## src/rtl/hsv_core_pkg.sv

```systemverilog
// rtl/hsv_core_pkg.sv - shared register-address types and dispatch FIFO pointer helpers.
package hsv_core_pkg;

  typedef logic [4:0]  reg_addr;
  typedef logic [31:0] reg_mask;

  localparam reg_addr REG_X0 = 5'd0;

  localparam int DISPATCH_PTR_W = 8;
  typedef logic [DISPATCH_PTR_W-1:0] dispatch_fifo_ptr;

  // Depth is a power of two, so wrapping is a mask rather than a compare.
  function automatic dispatch_fifo_ptr fifo_ptr_next(input dispatch_fifo_ptr p, input int depth);
    return (p + dispatch_fifo_ptr'(1)) & dispatch_fifo_ptr'(depth - 1);
  endfunction

endpackage

```

## src/rtl/hsv_core_dispatch_fifo.sv

```systemverilog
// rtl/hsv_core_dispatch_fifo.sv - per-channel in-order FIFO feeding one execution unit.
module hsv_core_dispatch_fifo
  import hsv_core_pkg::*;
#(
  parameter int WIDTH = 64,
  parameter int DEPTH = 2
) (
  input  logic             clk_core,
  input  logic             rst_core,
  input  logic             flush,
  input  logic             push,
  input  logic [WIDTH-1:0] push_data,
  input  logic             pop,
  output logic [WIDTH-1:0] out_data,
  output logic             out_valid,
  output logic             full
);

  localparam int AW = $clog2(DEPTH);
  localparam int CW = AW + 1;

  logic [WIDTH-1:0] mem [DEPTH];
  logic [AW-1:0]    rd_ptr;
  logic [AW-1:0]    wr_ptr;
  logic [CW-1:0]    count;
  logic             do_push;
  logic             do_pop;

  assign full      = (count == CW'(DEPTH));
  assign out_valid = (count != '0);
  assign out_data  = mem[rd_ptr];

  // A full FIFO refuses a push even if the head leaves in the same cycle.
  assign do_push = push & ~full;
  assign do_pop  = pop & out_valid;

  always_ff @(posedge clk_core) begin
    if (rst_core || flush) begin
      rd_ptr <= '0;
      wr_ptr <= '0;
      count  <= '0;
    end else begin
      if (do_push) wr_ptr <= AW'(fifo_ptr_next(dispatch_fifo_ptr'(wr_ptr), DEPTH));
      if (do_pop)  rd_ptr <= AW'(fifo_ptr_next(dispatch_fifo_ptr'(rd_ptr), DEPTH));
      count <= count + CW'(do_push) - CW'(do_pop);
    end
  end

  always_ff @(posedge clk_core) begin
    if (do_push) mem[wr_ptr] <= push_data;
  end

endmodule

```

## src/rtl/hsv_core_dispatch.sv

```systemverilog
// rtl/hsv_core_dispatch.sv - scoreboarded instruction dispatch into per-unit FIFOs.
module hsv_core_dispatch
  import hsv_core_pkg::*;
#(
  parameter  int NUM_UNITS = 4,
  parameter  int DEPTH     = 2,
  parameter  int WIDTH     = 64,
  localparam int UW        = (NUM_UNITS > 1) ? $clog2(NUM_UNITS) : 1
) (
  input  logic                     clk_core,
  input  logic                     rst_core,
  input  logic                     flush_req,
  output logic                     flush_ack,
  input  logic [WIDTH-1:0]         in_data,
  input  logic [UW-1:0]            in_unit,
  input  reg_addr                  in_rs1,
  input  reg_addr                  in_rs2,
  input  reg_addr                  in_rd,
  input  logic                     in_use_rs1,
  input  logic                     in_use_rs2,
  input  logic                     in_rd_we,
  input  logic                     valid_i,
  output logic                     ready_o,
  output logic [NUM_UNITS*WIDTH-1:0] out_data,
  output logic [NUM_UNITS-1:0]     out_valid,
  input  logic [NUM_UNITS-1:0]     out_ready,
  input  reg_addr                  wb_addr,
  input  logic                     wb_en,
  output logic                     err_o
);

  localparam logic [UW:0] NUM_UNITS_W = (UW+1)'(NUM_UNITS);

  reg_mask              busy;
  reg_mask              busy_nxt;
  logic [NUM_UNITS-1:0] full;
  logic [NUM_UNITS-1:0] push;
  logic [NUM_UNITS-1:0] pop;
  logic                 full_sel;
  logic                 hazard;
  logic                 unit_ok;
  logic                 accept;

  assign unit_ok = ({1'b0, in_unit} < NUM_UNITS_W);

  assign hazard = (in_use_rs1 & busy[in_rs1])
                | (in_use_rs2 & busy[in_rs2])
                | (in_rd_we   & busy[in_rd]);

  // An out-of-range unit never matches, so it cannot be blocked by a full FIFO.
  always_comb begin
    full_sel = 1'b0;
    for (int k = 0; k < NUM_UNITS; k++) begin
      if (in_unit == UW'(k)) full_sel = full[k];
    end
  end

  assign ready_o = ~flush_req & ~hazard & ~full_sel;
  assign accept  = valid_i & ready_o;

  always_comb begin
    push = '0;
    for (int k = 0; k < NUM_UNITS; k++) begin
      if (in_unit == UW'(k)) push[k] = accept;
    end
  end

  assign pop = out_valid & out_ready & {NUM_UNITS{~flush_req}};

  // Writeback clears first so a same-cycle new writer of the register wins.
  always_comb begin
    busy_nxt = busy;
    if (wb_en) busy_nxt[wb_addr] = 1'b0;
    if (accept && unit_ok && in_rd_we && (in_rd != REG_X0)) busy_nxt[in_rd] = 1'b1;
    busy_nxt[REG_X0] = 1'b0;
  end

  always_ff @(posedge clk_core) begin
    if (rst_core || flush_req) busy <= '0;
    else                       busy <= busy_nxt;
  end

  always_ff @(posedge clk_core) begin
    if (rst_core) begin
      flush_ack <= 1'b0;
      err_o     <= 1'b0;
    end else begin
      flush_ack <= flush_req;
      err_o     <= accept & ~unit_ok;
    end
  end

  for (genvar k = 0; k < NUM_UNITS; k++) begin : g_unit
    hsv_core_dispatch_fifo #(
      .WIDTH (WIDTH),
      .DEPTH (DEPTH)
    ) u_fifo (
      .clk_core  (clk_core),
      .rst_core  (rst_core),
      .flush     (flush_req),
      .push      (push[k]),
      .push_data (in_data),
      .pop       (pop[k]),
      .out_data  (out_data[k*WIDTH +: WIDTH]),
      .out_valid (out_valid[k]),
      .full      (full[k])
    );
  end

endmodule

```

## config.mk

```make
export PLATFORM = asap7
export DESIGN_NAME = hsv_core_dispatch
export DESIGN_NICKNAME = d
export VERILOG_FILES = /design/src/rtl/hsv_core_pkg.sv /design/src/rtl/hsv_core_dispatch_fifo.sv /design/src/rtl/hsv_core_dispatch.sv
export SDC_FILE = /design/constraint.sdc
export NUM_CORES = 1
export LEC_CHECK = 0
export ABC_AREA = 1
export BUFFER_PORTS_ARGS = -buffer_cell BUFx2_ASAP7_75t_R
export CAP_MARGIN = 20
export CORE_UTILIZATION = 59
export CORNER = BC
export CTS_CLUSTER_SIZE = 14
export DETAILED_ROUTE_END_ITERATION = 12
export HOLD_SLACK_MARGIN = 10.0
export PLACE_DENSITY = 0.9
export SYNTH_ARGS = -nofsm -noshare
export SYNTH_HDL_FRONTEND = slang
export SYNTH_HIERARCHICAL = 1
export SYNTH_MINIMUM_KEEP_SIZE = 0
export SYNTH_SLANG_ARGS = --single-unit
export TNS_END_PERCENT = 20
```

## constraint.sdc

```tcl
# times in ps, capacitances in fF
create_clock -name clk_core -period 365 [get_ports clk_core]
set_input_delay 18.25 -clock clk_core [delete_from_list [all_inputs] [get_ports clk_core]]
set_output_delay 18.25 -clock clk_core [all_outputs]
set_load 0.5 [all_outputs]
```

* Word-level counts from Yosys, hierarchy flattened
Memories as Yosys holds them, arrays and structs flattened. A register that Yosys moved wholly into a read port is not among the register bits.
Cells that the tools add are included.
** Storage, ports and cells
- Register bits :: 49
- Latch bits :: 0
- RAM bits :: 512
- Memory bits (read-only) :: 0
- Input bits :: 98
- Logic and storage cells :: 123
- Memories kept :: 4
** Cells by class
- Add/sub/neg operators :: 16
- $mul :: 0
- Divide/modulo/power cells :: 0
- $lt $le $gt $ge :: 6
- Equality and inequality tests :: 7
- Shift operators :: 0
- Multiplexer cells :: 36
- Bitwise logic cells :: 28
- Reductions and logical operators :: 11
** Memory list
- g_unit[0].u_fifo.mem :: words 2, width 64, rd ports 1, clocked after Yosys merged registers in 1, wr ports 1, line hsv_core_dispatch_fifo.sv:22 : logic [WIDTH-1:0] mem [DEPTH];
- g_unit[1].u_fifo.mem :: words 2, width 64, rd ports 1, clocked after Yosys merged registers in 1, wr ports 1, line hsv_core_dispatch_fifo.sv:22
- g_unit[2].u_fifo.mem :: words 2, width 64, rd ports 1, clocked after Yosys merged registers in 1, wr ports 1, line hsv_core_dispatch_fifo.sv:22
- g_unit[3].u_fifo.mem :: words 2, width 64, rd ports 1, clocked after Yosys merged registers in 1, wr ports 1, line hsv_core_dispatch_fifo.sv:22
** Operators by type and width (count)
- 32-bit 2-to-1 mux :: 2
- 32-bit bitwise AND :: 1
- 32-bit inverter :: 1
- 32-bit OR :: 1
- 1-bit 2-to-1 mux :: 29
- 5-bit by 6-bit < comparator with 1-bit output, second input constant :: 4
- 1-bit binary-select mux with 5-bit select :: 3
- 1-bit bitwise AND :: 14
- 2-bit == test, second input constant :: 6
- 1-bit demux with 5-bit select :: 2
- 5-bit by 1-bit greater-or-equal comparator with 1-bit output, second input constant :: 2
- 1-bit adder, second input constant :: 8
- 2-bit by 1-bit adder with 2-bit output :: 4
- 4-bit bitwise AND :: 2
- 2-bit nonzero test :: 4
- 2-bit by 1-bit subtractor with 2-bit output :: 4
- 1-bit inverter :: 7
- 5-bit nonzero test :: 1
- 1-bit logical AND :: 4
- 2-bit by 1-bit == test with 1-bit output, second input constant :: 1
- 2-bit logical NOT :: 1
- 1-bit OR :: 2
- 1-bit logical OR :: 1

* Depth between registers and ports, before layout
Gate-level depths: netlist of run 1.
- Depth in word-level cells :: 13
- Mapped depth :: 21

* Hierarchy
The synthesis of run 1 kept the hierarchy.
** By module, submodules not included
- hsv_core_dispatch_fifo :: times used 4, cells each 655, area an instance 86.080 µm², sequential area each 38.783 µm²
- hsv_core_dispatch :: times used 1, cells each 452, area an instance 53.304 µm², sequential area each 9.331 µm²

* Least setup slack after synthesis of run 1
No wires, ideal clock.
- Kind :: flip-flop to flip-flop
- Start point :: register g_unit[3].u_fifo.count[0]
- End point :: register g_unit[0].u_fifo.wr_ptr
- Setup time :: 15.1 ps
- Arrival time :: 329.6 ps
- Data required time :: 349.9 ps
- Path slack :: 20.4 ps
- Cell stages (with the launch flop) :: 16
- Path buffers :: 3
- Period minus slack after synthesis :: 344.6 ps
- Cell sequence :: DFFHQNx1 -> INVx3 -> NOR2x1 -> AND3x1 -> OR5x1 -> AOI21x1 -> NAND2x2 -> NOR3x2 -> BUFx6f -> AND3x1 -> INVx1 -> AOI21x1 -> AND2x4 -> BUFx6f -> BUFx3 -> OA21x2
** Between the ends
- Longest elaborated chain between the ends :: 7
** Ends and longest elaborated chain
- start, declared :: line hsv_core_dispatch_fifo.sv:25 : logic [CW-1:0] count;
- start signal, assigned :: line hsv_core_dispatch_fifo.sv:45 : count <= count + CW'(do_push) - CW'(do_pop);
- 2-bit == test :: line hsv_core_dispatch_fifo.sv:29 : assign full = (count == CW'(DEPTH));
- net full[3] :: line hsv_core_dispatch.sv:36 : logic [NUM_UNITS-1:0] full;
- 1-bit 2-to-1 mux :: line hsv_core_dispatch.sv:54 : if (in_unit == UW'(k)) full_sel = full[k];
- 1-bit inverter :: line hsv_core_dispatch.sv:58 : assign ready_o = ~flush_req & ~hazard & ~full_sel;
- 1-bit bitwise AND :: line hsv_core_dispatch.sv:58
- 1-bit bitwise AND :: line hsv_core_dispatch.sv:59 : assign accept = valid_i & ready_o;
- 1-bit 2-to-1 mux :: line hsv_core_dispatch.sv:64 : if (in_unit == UW'(k)) push[k] = accept;
- net push[0] :: line hsv_core_dispatch.sv:37 : logic [NUM_UNITS-1:0] push;
- 1-bit bitwise AND :: line hsv_core_dispatch_fifo.sv:34 : assign do_push = push & ~full;
- end signal, assigned :: line hsv_core_dispatch_fifo.sv:43 : if (do_push) wr_ptr <= AW'(fifo_ptr_next(dispatch_fifo_ptr'(wr_ptr), DEPTH));
- end, declared :: line hsv_core_dispatch_fifo.sv:24 : logic [AW-1:0] wr_ptr;
The timed path passes the listed nets, and every way through them passes these cells.
A chain may end at the register's enable or synchronous reset.

* Worst setup path in the final report of run 1
- Start point :: register busy[20]
- End point :: memory g_unit[3].u_fifo.mem[1][59]
** Between the ends
- Longest elaborated chain between the ends :: 13
- Elaborated cells between the ends (all ways) :: 19
- Classes of those cells :: mux (9); bitwise (10)
** Ends and longest elaborated chain
- start, declared :: line hsv_core_dispatch.sv:34 : reg_mask busy;
- start signal, assigned :: line hsv_core_dispatch.sv:80 : else busy <= busy_nxt;
- 1-bit binary-select mux with 5-bit select, on equally long branches :: line hsv_core_dispatch.sv:46, hsv_core_dispatch.sv:47
- 1-bit 2-to-1 mux, on equally long branches :: line hsv_core_dispatch.sv:46, hsv_core_dispatch.sv:47
- 1-bit bitwise AND, on equally long branches :: line hsv_core_dispatch.sv:46, hsv_core_dispatch.sv:47
- 1-bit OR :: line hsv_core_dispatch.sv:47 : | (in_use_rs2 & busy[in_rs2])
- 1-bit OR * :: line hsv_core_dispatch.sv:48 : | (in_rd_we & busy[in_rd]);
- 1-bit inverter * :: line hsv_core_dispatch.sv:58
- 1-bit bitwise AND * (2 in a row) :: line hsv_core_dispatch.sv:58
- 1-bit bitwise AND * :: line hsv_core_dispatch.sv:59
- 1-bit 2-to-1 mux * :: line hsv_core_dispatch.sv:64
- net push[3] :: line hsv_core_dispatch.sv:37
- 1-bit bitwise AND * :: line hsv_core_dispatch_fifo.sv:34
- 1-bit 2-to-1 mux * :: line hsv_core_dispatch_fifo.sv:50 : if (do_push) mem[wr_ptr] <= push_data;
- 1-bit 2-to-1 mux (not written as such) * :: line hsv_core_dispatch_fifo.sv:50
- end, declared :: line hsv_core_dispatch_fifo.sv:22
Mark *: on every way through the listed nets, which the timed path passes. The rest lies on a longest branch. The select of a mux whose other input is x is not followed.

==> results of run 1 <==
layout make-up:
cell class	instances	share of cell area (%)
clock buffers	53	3.224
inverters	331	3.249
repair buffers	856	14.42
clock inverters	3	0.1590
well taps	238	1.513
flip-flops and latches	564	35.89
tie cells	1	0.009537
multi-input cells	1972	41.54
cells by family (layout without fill, tap and decap cells):
family	Yosys count	count (layout)	share of synthesized area, %
simple gates	1003	1003	23.50
flops	564	564	41.36
other cells	1	1	0.01100
buf+inv	535	1243	10.74
compound gates	965	965	24.22
xor+xnor	4	4	0.1613
flip-flops by register name, indices dropped and copies added, names as in the netlist, named ones only:
| signal | flops |
|---|---|
| flush_ack | 1 |
| g_unit.u_fifo/wr_ptr | 4 |
| g_unit.u_fifo/mem | 512 |
| g_unit.u_fifo/count | 8 |
| g_unit.u_fifo/rd_ptr | 4 |
| busy | 31 |
power by group through the flow:
stage / Combinational (mW) / Clock, mW / Sequential (mW)
after global routing: 1.97 / 2.11 / 3.32
after detailed placement: 1.73 / 0 / 3.36
after CTS: 1.86 / 2.04 / 3.30
after floorplan: 1.20 / 0 / 3.34
final: 1.88 / 2.03 / 3.31
after global placement: 1.71 / 0 / 3.36
cells in the mapped netlist (all sizes together):
master	instances	area, sq um
XOR2	4	0.6415
OA21	16	1.633
AND3	66	5.774
NOR3	1	0.2916
OR2	4	0.3499
OR5	1	0.1166
AOI211	16	2.799
NAND2	70	6.182
DFFHQN	564	164.5
BUF	204	27.80
TIELO	1	0.04374
AOI21	82	9.564
AO21	809	76.95
OAI21	38	4.432
INV	331	14.90
AND2	21	2.070
NAND3	32	7.757
AO31	4	0.9331
NOR2	808	70.92
stage by stage:
| step | instances | setup TNS [ps] | hold slack, ps |
|---|---|---|---|
| 4_1_cts | 4016 | 0 | 10.25 |
| 6_report | 4018 | 0 | 13.67 |
| 3_3_place_gp | 3550 | 0 | 39.31 |
| 3_5_place_dp | 3550 | 0 | 39.03 |
| 5_1_grt | 4018 | -1.137 | 11.26 |
| 2_1_floorplan | 3072 | 0 | 14.65 |
final timing paths:
check,from,to,slack [ps],depth (start not counted)
setup reg to reg,busy[20],g_unit[3].u_fifo/mem[1][59],9,17
hold reg to reg,g_unit[2].u_fifo/rd_ptr,flip-flop,39,1
setup / recovery,busy[20],g_unit[3].u_fifo/mem[1][59],9,17
hold / removal,in_data[5],g_unit[0].u_fifo/mem[1][5],14,6
worst max-delay path: cells and delay by family (launching register included):
| kind | cells | cell delay [ps] |
|---|---|---|
| buffers and inverters | 3 | 52 |
| DFF | 1 | 48 |
| AOI/OAI and AO/OA | 5 | 72 |
| and+or+nand+nor | 9 | 125 |
routing by layer:
metal	up-vias	part of all wire (%)
M7	-	0
M6	0	0
M5	2	3.5
M4	329	13
M3	1961	48
M2	14900	35
M1	11160	-
repair_timing:
item / CTS / global route
hold buffers: 410 / 0
setup buffers: 0 / 2
endpoints found under the setup margin: 0 / 19
gates resized for setup: 0 / 4
hold endpoints to repair: 564 / 0
cells in the final DEF, fill, tap and decap left out, drive strengths merged, types with 32 or more instances in the layout:
| cell type | instances |
|---|---|
| BUF | 909 |
| AO21 | 809 |
| NOR2 | 808 |
| DFFHQN | 564 |
| INV | 333 |
| AOI21 | 82 |
| NAND2 | 70 |
| AND3 | 66 |
| OAI21 | 38 |
| NAND3 | 32 |
==> impl_metrics.toml, run 1 <==
[floorplanning]
start_util_pct = 59.81
num_rows = 95
core_sq_um = 664.8
die_y_um = 27.96
die_w_um = 27.96
die_area_sq_um = 781.8
top_level_ports = 361

[logic_synthesis]
synth_seq_area_share_pct = 41.36
syn_avg_cell_area_sq_um = 0.1294
synth_area_sq_um = 397.6
yosysWarnings = 36
synth_cell_type_count = 32
postSynthCellCount = 3072
synth_fp_nets = 3170
yosys_register_bits = 564

[finish]
final_area_sq_um = 458.6
finalNetCount = 3870
fin_util_pct = 68.98
n_fill_cell = 2865
seq_area_sq_um = 164.6
antenna_cells = 0
area_growth_pct = 15.34
drive_above_1_share_pct = 37.86
multiInputGateArea_sq_um = 190.5

[pwr]
p_int_mw = 5.311
combPwrFrac_pct = 26.0
p_total_mw = 7.219
ir_drop_mv = 7.065
swShare_pct = 26.43
power_frac_seq_pct = 45.8
powerDensity_mw_per_mm2 = 15740
netSwitchingPower_mw = 1.908
clockPowerShare_pct = 28.2
power_leakage_nw = 284.0

[worst_setup_path]
worstSetupStartpointType = "flip-flop"
cp_common_cell = "NAND2x1"
crit_path_max_incr_delay_ps = 48
critical_path_arrival_ps = 423
path_cells = "INVx1 > NAND2x1 > AOI21x1 > OAI21x1 > NAND2x1 > NOR2x1 > NAND2x1 > AOI21x1 > NAND2x2 > NOR3x2 > AND3x2 > OAI21x1 > NOR2x2 > BUFx24 > NOR2x2 > AO21x2 > BUFx2"
slowest_stage = "DFFHQNx1"
path_max_fanout = 60
critical_path_required_ps = 433
end_kind = "flip-flop"
path_class = "flip-flop to flip-flop"

[detailed_routing]
vias = 28350
viasPerCell = 7.055
wl_per_cell_um = 2.203
drc = 0
wl_m3_um = 4233
drt_wl_total_um = 8853
drtAntennaViolNets = 0
firstDrtPassIters = 4
wirelength_m2_um = 3139
drtIter0Drc = 576
m4WireLength_um = 1171

[grt]
grt_max_degree = 61
grt.total_usage_pct = 13.37
busiest_layer = "M2"
gr-total-overflow = 0
grt_pass1_vias = 26360
use_m4_pct = 3.899
grt_pass1_wl_um = 13850
grt_use_m2_pct = 31.22
grtUsagem3_pct = 27.08

[timing]
fin_crit_sh_pct = 97.53
worstMarginPinSlew_ps = 176.1
max_clock_freq_ghz = 2.809
relSlewSlack_pct = 44.97
finalMaxSlewViolations = 0
setup_viol = 0
rsz0062_at_grt = "true"
skew_ps = 9.050
fin_ws_ps = 9.032
min_period_ps = 356.0
hold_violations = 0

[clock_tree]
root_buffer = "BUFx8"
cts_tree = "built"
htreeDepth = 2
cts_buffers = 46
clkTransAtPathRegs_ps = 12
cts.sink_count = 564
cts_buffer_depth = 3
clock_latency_ps = 76

[placed_design]
place_hpwl_um = 5716
place_area_sq_um = 412.9
gp_congestion = 0.5651
io_buffers = 359
place_worst_setup_slack_ps = 11.70

[outcome]
status = "complete, no violations"

[run]
cap_viol_max_count = 0

[worst_hold_path]
hold_path.class = "input port to flip-flop"
Power figures use the tool's default switching activity.
==> run 2, diff against run 1 <==
Settings changed: CORE_UTILIZATION 59 to 60, SYNTH_HIERARCHICAL 1 to not set, SYNTH_MINIMUM_KEEP_SIZE 0 to not set.
==> impl_metrics.toml, run 2 <==
[outcome]
status = "complete, no violations"

[placed_design]
dp_cells = 4223
place_hpwl_um = 7371
gp_congestion = 0.5763
io_buffers = 359

[worst_setup_path]
path_class = "flip-flop to flip-flop"
cp_common_cell = "NAND2x1"
slowest_stage = "DFFHQNx1"
critical_path_arrival_ps = 414
reg2reg_depth = 16
r2r_slack_ps = 18
crit_path_start = "busy[8]"
path_cells = "INVx1 > NAND2x1 > AO21x1 > NAND2x1 > NOR2x1 > NOR2x1 > OAI21x1 > NOR2x1 > NOR3x2 > NAND3x2 > NOR2x2 > BUFx3 > NAND2x1 > BUFx2 > NAND2x1 > BUFx2"
end_kind = "flip-flop"
r2r-start = "busy[8]"
critical_path_required_ps = 432
crit_path_max_incr_delay_ps = 52
path_max_fanout = 18
worstSetupStartpointType = "flip-flop"

[floorplanning]
die_area_sq_um = 907.3
top_level_ports = 361
start_util_pct = 60.76
die_w_um = 30.12
num_rows = 103
die_y_um = 30.12
core_sq_um = 780.9

[detailed_routing]
viasPerCell = 7.129
wl_per_cell_um = 2.392
drt_wl_total_um = 11380
drc = 0
drtIter0Drc = 589
top_layer = "M7"
drtAntennaViolNets = 0
firstDrtPassIters = 6
wl_m3_um = 5824
wirelength_m2_um = 3619
vias = 33930
m4WireLength_um = 1519

[timing]
min_period_ps = 347.2
relSlewSlack_pct = 38.51
fin_crit_sh_pct = 95.12
finalMaxSlewViolations = 0
rsz0062_at_grt = "false"
fin_setup_tns_ps = 0
setup_viol = 0
hold_violations = 0
worstMarginPinSlew_ps = 196.8
hold_ws_ps = 16.71
max_clock_freq_ghz = 2.880
skew_ps = 9.192

[finish]
fin_util_pct = 69.37
regMostFlops = "g_unit.u_fifo.mem"
fin_cells = 4759
n_fill_cell = 3272
largest_register_ffs = 512
antenna_cells = 0
drive_above_1_share_pct = 34.99
seq_area_sq_um = 164.6
final_common_cell = "NAND2x1"
reg_top3 = "g_unit.u_fifo.mem (512), busy (31), g_unit.u_fifo.count (8)"
area_growth_pct = 14.17
most-common-layout-cells = "NAND2x1 (861), BUFx2 (845), AO21x1 (562), DFFHQNx1 (560), NAND2x2 (484)"
finalNetCount = 4592
multiInputGateArea_sq_um = 263.3

[run]
cap_viol_max_count = 0

[logic_synthesis]
async_flop_share_pct = 0
syn_avg_cell_area_sq_um = 0.1254
synth_commonest_cells = "NAND2x1 (861), DFFHQNx1 (564), AO21x1 (562)"
synth_fp_nets = 3881
synth.top_cell.area_share_pct = 34.66
synth_most_common_cell = "NAND2x1"
synth_area_leader_cell = "DFFHQNx1"
ys_top_cells_by_area = "DFFHQNx1 (35%), NAND2x1 (16%), NAND2x2 (15%)"
synth_seq_area_share_pct = 34.66
postSynthCellCount = 3783
synth-main-ff-cell = "DFFHQNx1"
yosys_register_bits = 564
yosysWarnings = 1
synth_area_sq_um = 474.5
synth_cell_type_count = 30

[grt]
grt_max_degree = 67
grt.total_usage_pct = 15.04
grt_pass1_vias = 32430
grt_pass1_wl_um = 17330
gr-total-overflow = 0

[worst_hold_path]
hold_path.class = "input port to flip-flop"
hold_path.startpoint = "out_ready[1]"
whs_path_depth = 6

[clock_tree]
cts_resized = 0
clkTransAtPathRegs_ps = 11
clock_latency_ps = 77
cts_tree = "built"
root_buffer = "BUFx8"
cts.sink_count = 564
htreeDepth = 2
postCtsSetupBuffers = 0
cts_buffer_depth = 3
cts_buffers = 46

[pwr]
p_total_mw = 7.167
ir_drop_mv = 7.563
powerDensity_mw_per_mm2 = 13230
power_leakage_nw = 378.6
[run 2: cell count changes after synthesis, sizes merged, moves of 38 or more]
| cell | change |
|---|---|
| BUF | +87 |
| INV | +38 |
| NAND2 | +1275 |
| NOR2 | -444 |
| AO21 | -247 |
| AND3 | -38 |
[run 2: critical path: cells and delay by family (launching register included)]
kind                   cells  cell delay, ps
and+or+nand+nor           10             158
AOI/OAI and AO/OA          2              27
DFF                        1              52
buffers and inverters      4              85
[run 2: cells by family after synthesis]
logic type	synth area share (%)
buf+inv	9.882
flops	34.66
simple gates	40.52
other cells	0.009218
compound gates	14.52
xor+xnor	0.4056
[run 2: worst paths after layout]
check,end
max reg2reg,g_unit[1].u_fifo.mem[1][54]
min reg2reg,g_unit[0].u_fifo.mem[1][55]
max,g_unit[1].u_fifo.mem[1][54]
min,flip-flop
[run 2: layout make-up]
cell class	count	area share (%)
multi-input combinational	2558	48.61
sequential	564	30.38
timing repair buffer	954	13.72
inverter	369	3.047
clock buffer	52	2.716
tap	258	1.389
clock inverter	3	0.1346
tie	1	0.008074
[run 2: routing by layer]
layer	global-route usage, %	up-vias
M7	0.04316	-
M6	0.08924	4
M5	3.283	2
M4	4.005	377
M3	33.00	2426
M2	32.42	18200
M1	-	12920
[run 2: repair_timing]
item,CTS,global route
setup endpoints to repair,0,0
hold buffers,481,0
endpoints found under the hold margin,564,0
[run 2: through the flow]
stage                     instance area [sq um]  worst slack (ps)
after floorplan                           474.5             84.55
after global placement                    491.2             23.22
after detailed placement                  491.2             19.86
after CTS                                 541.7             24.75
after global routing                      541.7             5.627
final                                     541.7             17.81
[run 2: where the power goes]
part           switching (mW)  internal (mW)
combinational            1.07           1.02
sequential              0.127           2.89
clock                   0.908           1.15
total                    2.11           5.06
